<file path="config.mk">
export PLATFORM = ihp-sg13g2
export DESIGN_NAME = tail_light_seq_flat
export DESIGN_NICKNAME = d
export VERILOG_FILES = /design/src/rtl/tail_light_pkg.sv /design/src/rtl/tail_light_seq_if.sv /design/src/rtl/tail_light_seq_tick_gen.sv /design/src/rtl/tail_light_seq.sv /design/src/flat_wrapper.sv
export SDC_FILE = /design/constraint.sdc
export NUM_CORES = 1
export LEC_CHECK = 0
export ABC_AREA = 1
export BUFFER_PORTS_ARGS = -buffer_cell sg13g2_buf_4
export CORE_AREA = 20 20 83 86
export DETAILED_ROUTE_END_ITERATION = 6
export DIE_AREA = 0 0 103 106
export GPL_TIMING_DRIVEN = 1
export HOLD_SLACK_MARGIN = 0.12
export SKIP_LAST_GASP = 1
export SLEW_MARGIN = 20
export SYNTH_ARGS = -nofsm -noshare
export SYNTH_HDL_FRONTEND = slang
export SYNTH_SLANG_ARGS = --single-unit
</file>
<file path="constraint.sdc">
create_clock -name clk -period 1 [get_ports clk]
set_clock_uncertainty 0.1 [all_clocks]
set_input_delay 0.15 -clock clk [delete_from_list [all_inputs] [get_ports clk]]
set_output_delay 0.15 -clock clk [all_outputs]
set_load 0.01 [all_outputs]
</file>
<file path="src/rtl/tail_light_pkg.sv">
// Shared mode encoding and request decoder for the tail-light sequencer.
package tail_light_pkg;

  typedef enum logic [2:0] {
    MODE_OFF     = 3'd0,
    MODE_BRAKE   = 3'd1,
    MODE_HAZARD  = 3'd2,
    MODE_TURN_L  = 3'd3,
    MODE_TURN_R  = 3'd4,
    MODE_BRAKE_L = 3'd5,
    MODE_BRAKE_R = 3'd6
  } mode_e;

  // Brake wins, then hazard (or both turn levers), then a single turn lever.
  function automatic mode_e decode_mode(input logic left, input logic right,
                                        input logic brake, input logic hazard);
    mode_e m;
    m = MODE_OFF;
    if (brake && (left ^ right))
      m = left ? MODE_BRAKE_L : MODE_BRAKE_R;
    else if (brake)
      m = MODE_BRAKE;
    else if (hazard || (left && right))
      m = MODE_HAZARD;
    else if (left)
      m = MODE_TURN_L;
    else if (right)
      m = MODE_TURN_R;
    return m;
  endfunction

  function automatic int unsigned width_of(input int unsigned n);
    return (n > 1) ? $clog2(n) : 1;
  endfunction

endpackage

</file>
<file path="src/rtl/tail_light_seq_if.sv">
// Request levels in, lamp pattern and active mode out.
interface tail_light_seq_if #(parameter int LAMPS = 3);
  logic                 left;
  logic                 right;
  logic                 brake;
  logic                 hazard;
  logic [2*LAMPS-1:0]   pattern;
  logic [2:0]           mode;

  modport master (output left, right, brake, hazard, input pattern, mode);
  modport slave  (input left, right, brake, hazard, output pattern, mode);
endinterface

</file>
<file path="src/rtl/tail_light_seq_tick_gen.sv">
// Animation prescaler: tick on the last count of each TICK_DIV-cycle window.
import tail_light_pkg::*;

module tick_gen #(
  parameter int TICK_DIV = 1
) (
  input  logic clk,
  input  logic rst,
  input  logic clr,
  output logic tick
);
  localparam int CW = width_of(TICK_DIV);

  logic [CW-1:0] count_reg;
  logic [CW-1:0] count_next;

  assign tick = (count_reg == CW'(TICK_DIV - 1));

  always_comb begin
    count_next = count_reg + 1'b1;
    if (clr || tick)
      count_next = '0;
  end

  always_ff @(posedge clk) begin
    if (rst)
      count_reg <= '0;
    else
      count_reg <= count_next;
  end
endmodule

</file>
<file path="src/rtl/tail_light_seq.sv">
// Tail-light sequencer: registered mode, sweep step and hazard phase drive the lamps.
import tail_light_pkg::*;

module tail_light_seq #(
  parameter int LAMPS    = 3,
  parameter int TICK_DIV = 1
) (
  input  logic             clk,
  input  logic             rst,
  tail_light_seq_if.slave  bus
);
  localparam int SW = width_of(LAMPS + 1);

  mode_e          mode_reg, mode_next;
  logic [SW-1:0]  step_reg, step_next;
  logic           phase_reg, phase_next;
  logic           clr;
  logic           tick;
  logic [LAMPS-1:0] left_half;
  logic [LAMPS-1:0] right_half;
  logic [2*LAMPS-1:0] pattern_c;

  tick_gen #(.TICK_DIV(TICK_DIV)) u_tick (
    .clk  (clk),
    .rst  (rst),
    .clr  (clr),
    .tick (tick)
  );

  always_comb begin
    mode_next  = decode_mode(bus.left, bus.right, bus.brake, bus.hazard);
    clr        = (mode_next != mode_reg);
    step_next  = step_reg;
    phase_next = phase_reg;
    // A mode change restarts the animation even if a tick lands on the same cycle.
    if (clr) begin
      step_next  = '0;
      phase_next = 1'b1;
    end else if (tick) begin
      step_next  = (step_reg == SW'(LAMPS)) ? '0 : step_reg + 1'b1;
      phase_next = ~phase_reg;
    end
  end

  always_ff @(posedge clk) begin
    if (rst) begin
      mode_reg  <= MODE_OFF;
      step_reg  <= '0;
      phase_reg <= 1'b1;
    end else begin
      mode_reg  <= mode_next;
      step_reg  <= step_next;
      phase_reg <= phase_next;
    end
  end

  // Lamp gi counts outward from the centre; it is lit once the sweep passes it.
  for (genvar gi = 0; gi < LAMPS; gi++) begin : g_sweep
    assign left_half[gi]            = (step_reg > SW'(gi));
    assign right_half[LAMPS-1-gi]   = (step_reg > SW'(gi));
  end

  always_comb begin
    pattern_c = '0;
    case (mode_reg)
      MODE_BRAKE:   pattern_c = '1;
      MODE_HAZARD:  pattern_c = {(2*LAMPS){phase_reg}};
      MODE_TURN_L:  pattern_c = {left_half, {LAMPS{1'b0}}};
      MODE_TURN_R:  pattern_c = {{LAMPS{1'b0}}, right_half};
      MODE_BRAKE_L: pattern_c = {left_half, {LAMPS{1'b1}}};
      MODE_BRAKE_R: pattern_c = {{LAMPS{1'b1}}, right_half};
      default:      pattern_c = '0;
    endcase
  end

  assign bus.pattern = pattern_c;
  assign bus.mode    = mode_reg;
endmodule

</file>
<file path="src/flat_wrapper.sv">
// flat-port wrapper written by rule: the top's interface ports become plain ports
module tail_light_seq_flat 
#(
  parameter int LAMPS    = 3,
  parameter int TICK_DIV = 1
)
  (clk, rst, bus_left, bus_right, bus_brake, bus_hazard, bus_pattern, bus_mode);
  tail_light_seq_if #(.LAMPS(LAMPS)) bus_i ();
  input  logic clk;
  input  logic rst;
  input wire logic [$bits(bus_i.left)-1:0] bus_left;
  input wire logic [$bits(bus_i.right)-1:0] bus_right;
  input wire logic [$bits(bus_i.brake)-1:0] bus_brake;
  input wire logic [$bits(bus_i.hazard)-1:0] bus_hazard;
  output wire logic [$bits(bus_i.pattern)-1:0] bus_pattern;
  output wire logic [$bits(bus_i.mode)-1:0] bus_mode;
  assign bus_i.left = bus_left;
  assign bus_i.right = bus_right;
  assign bus_i.brake = bus_brake;
  assign bus_i.hazard = bus_hazard;
  assign bus_pattern = bus_i.pattern;
  assign bus_mode = bus_i.mode;
  tail_light_seq #(.LAMPS(LAMPS), .TICK_DIV(TICK_DIV)) u_core (.clk(clk), .rst(rst), .bus(bus_i));
endmodule
</file>
==> out/qor.txt, run 1 <==
outcome: finished, violations left
failing checks: setup timing
Slew headroom: 92.39%
number of fill cells in the layout: 261
vias per cell: 4.667
Die W: 103 um
Avg Inst Size Synth: 12.75 um^2
WS Path Type: reg2out
max-cap viol count: 0
I/O Buffers: 14
ratio of cells with drive above 1 in the final layout: 35.14%
Initial DRT Pass Iterations: 2
DP Wirelength: 1.546 mm
global route overflow: 0
Simple-Gate Fraction of Synth Area: 36.04%
Reg clk slew, reported paths: 0.05 ns
Critical Path Slowest Stage Cell: dfrbpq_2
type of the worst min-delay path: in2reg
initial antenna violation count: 0
DR iter-0 viols: 53
Place WS: -0.005997 ns
Top Usage Layer GRT: Metal2
XOR/XNOR Fraction of Synth Area: 8.872%
largest family of logic cells by synthesized area: simple AND/OR/NAND/NOR gates
die area: 10920 um^2
fin crit share: 117.1%
Compound-Gate Fraction of Synth Area: 11.46%
crit path DAT: 0.92 ns
FF+latch count, synth: 7
Fmax: 0.8542 GHz
Antenna diodes: 0
PwrDens: 524.6 nW/um^2
setup violators final: 6
max incr delay on CP: 0.21 ns
All-Layer GR Usage: 2.948%
Finished Core Util: 36.88%
Seq/Total Area, Yosys: 34.94%
Leak Pwr: 154.7 nW
CTS sink cnt: 7
Inserted Clock Buffers: 3
number of remaining DRC errors: 0
critical-path cell list: inv_2 > nand2_2 > o21ai_1 > and2_2 > a21oi_2 > o21ai_1 > buf_4
final hold vios: 0
post-layout minimum cycle time: 1.171 ns
yosys warns: 1
Top Ports: 15
Crit Path Max Fanout: 5
vias in the first global route: 558
root buf cell: buf_2
CTS tree: done
Max IR drop VDD: 3.311 mV
WL/cell: 18.35 um
Final Max Slew Viols: 0
WP data required: 0.75 ns
synthesized area: 981.6 um^2
Core Footprint: 3774 um^2
tapcell count: 0
CP most frequent cell: o21ai_1
largest net degree at the start of global routing: 6
Post-Route WL: 2.037 mm
Metal2 Resource Use GR: 8.414%
GPL Wtd Cong: 0.4942
synthesized instance count: 77
Tightest Pin Transition: 0.1908 ns
Rows: 16
global-route wire length before repair: 3.340 mm
Starting Density: 26.01%
Clock Path Buffers: 2
area growth from synthesis to layout: 41.77%
RSZ-0062 raised after global routing: true
Detail Route Antenna Nets: 0
synth unique cells: 22
Setup WS post-layout: -0.1707 ns
Worst-Skew Late Latency: 0.16 ns
Post-layout nets: 118
Critical Path End Type: output pin
CP Launch Type: register
max-fanout violation count: 0
grt Metal3 use: 4.049%
Die H: 106 um
GR Util Metal4: 0%
DR vias: 518
max reg flops: 3
H-tree depth: 1
post-synthesis mux area share: 0%
placed cells by master (no fill, tap or decap), types with 2 or more instances in the layout:
cell           instances
nand2_2               10
buf_1                  7
inv_2                  3
buf_2                  3
o21ai_1                6
nor2_1                 9
a21oi_1                2
nand3_1                3
dfrbpq_1               5
nor3_1                 3
nor2_2                 2
xor2_1                 3
buf_8                  2
a21o_1                 2
nand2_1                9
dlygate4sd3_1          3
xnor2_1                3
tiehi                  7
dfrbpq_2               2
buf_4                 12
inv_1                  8
layout make-up:
cell class	count	area (um^2)	share of cell area [%]
multi-input combinational	57	562.5	40.42
sequential	7	346.6	24.90
timing repair buffer	24	321.1	23.08
inverter	11	70.76	5.085
tie	8	58.06	4.172
clock buffer	3	27.22	1.956
clock inverter	1	5.443	0.3911
power by group:
part	switching, mW	internal [mW]
Sequential	0.00934	0.388
Combinational	0.0931	0.108
Clock	0.0695	0.0623
Total	0.172	0.558
cell families (layout without fill, tap and decap cells):
logic type / after synthesis / count (layout)
buffers and inverters: 11 / 39
flip-flops: 7 / 7
other: 2 / 8
XOR/XNOR: 6 / 6
AO/OA/AOI/OAI: 11 / 11
AND/OR/NAND/NOR: 40 / 40
synth_stat cells:
| library cell | n | area share, % |
|---|---|---|
| tiehi | 1 | 0.74 |
| nand2_2 | 8 | 8.9 |
| nand2b_2 | 1 | 1.5 |
| nand2_1 | 11 | 8.1 |
| inv_4 | 1 | 1.1 |
| nor2_2 | 2 | 2.2 |
| nand3_1 | 3 | 2.8 |
| inv_1 | 7 | 3.9 |
| a21o_1 | 2 | 2.6 |
| inv_2 | 3 | 2.2 |
| o21ai_1 | 6 | 5.5 |
| tielo | 1 | 0.74 |
| nor2b_2 | 1 | 1.3 |
| nand2b_1 | 1 | 0.92 |
| a21oi_2 | 1 | 1.5 |
| dfrbpq_1 | 7 | 35 |
| a21oi_1 | 2 | 1.8 |
| xor2_1 | 3 | 4.4 |
| and2_1 | 1 | 0.92 |
| nor3_1 | 3 | 2.8 |
| nor2_1 | 9 | 6.7 |
| xnor2_1 | 3 | 4.4 |
metrics by stage:
stage	TNS (ns)	hold slack (ns)	power, mW	cell area [um^2]	instances
2_1_floorplan	0	0.1027	0.4927	1025	83
3_3_place_gp	0	0.2028	0.5739	1257	101
3_5_place_dp	-0.01104	0.2020	0.5765	1257	101
4_1_cts	-0.7853	0.1229	0.7349	1384	110
5_1_grt	-1.304	0.1382	0.7700	1392	111
6_report	-0.8527	0.1304	0.7300	1392	111
critical path, delay by kind of cell, from the launching register on:
kind / cells / cell delay (ns)
compound gates: 3 / 0.21
buf+inv: 2 / 0.16
flops: 1 / 0.21
simple gates: 2 / 0.19
final timing paths:
| path | start | endpoint | slack [ns] | cells past startpoint |
|---|---|---|---|---|
| worst min-delay path | bus_right | u_core.bus.mode[2] | 0.13 | 4 |
| worst max-delay path | u_core.bus.mode[0] | bus_pattern[4] | -0.17 | 7 |
| worst max register to register | u_core.bus.mode[0] | u_core.phase_reg | 0.11 | 6 |
| worst min register to register | u_core.step_reg[0] | u_core.step_reg[0] | 0.25 | 2 |
timing repair:
| action | 4_1_cts | 5_1_grt |
|---|---|---|
| hold buffers | 3 | 0 |
| endpoints found under the hold margin | 4 | 0 |
| endpoints found under the setup margin | 6 | 6 |
| pin swaps | 2 | 2 |
| setup buffers | 2 | 1 |
| resized for setup | 7 | 0 |
metal layers:
| layer | wire (um) | share of wire, % |
|---|---|---|
| Metal2 | 1212 | 59 |
| Metal5 | 0 | 0 |
| Metal4 | 11 | 0.54 |
| Metal3 | 813 | 40 |
Power figures use the tool's default switching activity.
==> inputs of run 2 (changes only) <==
==> constraint.sdc (replaced) <==
create_clock -name clk -period 1 [get_ports clk]
set_clock_uncertainty 0.1 [all_clocks]
set_input_delay 0.2 -clock clk [delete_from_list [all_inputs] [get_ports clk]]
set_output_delay 0.2 -clock clk [all_outputs]
set_load 0.01 [all_outputs]
==> run 2 against run 1 <==
Effect of this change: the run still ends with setup timing unresolved; combinational power fell by 4%; total power is 1.3% lower; non-clock buffer count unchanged; first-iteration DRC count decreased by 30%; sequential power about the same; largest power group unchanged.
==> out/qor.txt, run 2 (same netlist as run 1, synthesis figures left out) <==
area growth from synthesis to layout: 39.56%
I/O Buffers: 14
tapcell count: 0
DP Wirelength: 1.597 mm
switching fraction of total power: 23.52%
Reg2Reg Depth: 5
Detail Route Antenna Nets: 0
PwrDens: 525.9 nW/um^2
Critical Path End Type: output pin
global route overflow: 0
Reg area: 346.6 um^2
Slew headroom: 93.08%
Reg clk slew, reported paths: 0.06 ns
Final Total Pwr: 0.7204 mW
Die W: 103 um
Fmax: 0.8436 GHz
DR vias: 533
leading cell type in the layout, fill and taps excluded: buf_4
Hold Path Depth: 3
RSZ-0062 raised after global routing: true
vias per cell: 4.802
Clock Path Buffers: 2
hold path endpoint: u_core.phase_reg
Starting Density: 26.01%
post-layout minimum cycle time: 1.185 ns
CTS tree: done
Antenna diodes: 0
largest net degree at the start of global routing: 6
H-tree depth: 1
type of the worst min-delay path: in2reg
CTS sink cnt: 7
Inserted Clock Buffers: 3
All-Layer GR Usage: 2.832%
Top delay family on crit path: flip-flops
max-fanout violation count: 0
max-cap viol count: 0
Final Max Slew Viols: 0
WP data required: 0.70 ns
Psw: 0.1694 mW
setup violators final: 6
die area: 10920 um^2
outcome: finished, violations left
Post-Route WL: 2.008 mm
clock power share: 18.1%
max reg flops: 3
initial antenna violation count: 0
final hold vios: 0
vias in the first global route: 550
hold slack: 0.1415 ns
critical-path cell list: inv_4 > nand2_2 > o21ai_1 > and2_2 > a21oi_2 > o21ai_1 > buf_4
CP most frequent cell: o21ai_1
Die H: 106 um
CP Launch Type: register
Critical Path Slowest Stage Cell: dfrbpq_2
failing checks: setup timing
crit path DAT: 0.89 ns
Setup WS post-layout: -0.1855 ns
Core Footprint: 3774 um^2
Top Ports: 15
global-route wire length before repair: 3.362 mm
Initial DRT Pass Iterations: 3
Seq pwr share: 55.3%
Multi-input gate area: 562.5 um^2
Pint: 0.5508 mW
DP Cell Count: 104
DR iter-0 viols: 37
WL/cell: 18.09 um
number of fill cells in the layout: 269
Leak Pwr: 153.9 nW
fin crit share: 118.5%
Max IR drop VDD: 4.080 mV
Rows: 16
combinational share of power: 26.6%
r2r endpoint: u_core.step_reg[1]
crit path buf inv count: 2
root buf cell: buf_2
Worst Min Path Start: rst
Worst R2R Setup Slack: 0.12 ns
number of remaining DRC errors: 0
Worst-Skew Late Latency: 0.15 ns
ratio of cells with drive above 1 in the final layout: 36.04%
Place WS: -0.04412 ns
Finished Core Util: 36.30%
Crit Path Max Fanout: 5
Tightest Pin Transition: 0.1735 ns
WS Path Type: reg2out
Post-Layout Cell Count: 111
max incr delay on CP: 0.22 ns
Post-layout nets: 118
GPL Wtd Cong: 0.4935
commonest non-fill, non-tap cells in the layout: buf_4, nand2_2, nand2_1, nor2_1, buf_1
worst flop-to-flop path startpoint: u_core.bus.mode[1]
[run 2: routing by layer]
layer | vias up | global-route usage, % | wire length [um]
Metal1 | 307 | - | -
Metal2 | 222 | 7.862 | 1165
Metal3 | 4 | 4.049 | 830
Metal4 | 0 | 0 | 12
Metal5 | - | 0 | 0
[run 2: worst max path at each step]
stage / start / end / slack [ns] / cells after the start
after global placement: u_core.bus.mode[1] / bus_pattern[5] / -0.02 / 7
after CTS: u_core.bus.mode[1] / bus_pattern[3] / -0.19 / 7
after global routing: u_core.bus.mode[0] / bus_pattern[4] / -0.26 / 7
final: u_core.bus.mode[0] / bus_pattern[3] / -0.19 / 7
after detailed placement: u_core.bus.mode[0] / bus_pattern[3] / -0.04 / 7
after floorplan: u_core.bus.mode[0] / bus_pattern[3] / 0.03 / 6
[run 2: power by group through the flow]
stage	Sequential [mW]	Combinational, mW	Clock [mW]
floorplan	0.402	0.0908	0
global placement	0.399	0.177	0
detailed placement	0.400	0.180	0
CTS	0.397	0.187	0.136
global route	0.398	0.213	0.151
finish	0.398	0.192	0.130
[run 2: repair_timing]
item / 4_1_cts / 5_1_grt
resized for setup: 4 / 4
hold buffers: 1 / 0
setup buffers: 1 / 2
pin swaps: 1 / 1
hold endpoints to repair: 3 / 0
setup endpoints to repair: 6 / 6
[run 2: layout make-up]
cell class                 count  share of cell area (%)
clock inverter                 1                  0.3974
multi-input combinational     57                   41.06
tie                            8                   4.238
clock buffer                   3                   1.987
timing repair buffer          24                   21.46
sequential                     7                   25.30
inverter                      11                   5.563
[run 2: tightest hold or removal path: stages]
cell	delay (ns)
buf_4	0.07
nor2_1	0.04
nand3_1	0.03
[run 2: metrics by stage]
stage / setup TNS (ns) / cell area (um^2)
6_report: -0.9854 / 1370
5_1_grt: -1.388 / 1370
3_3_place_gp: -0.04135 / 1279
4_1_cts: -1.026 / 1344
3_5_place_dp: -0.1397 / 1279
2_1_floorplan: 0 / 1025
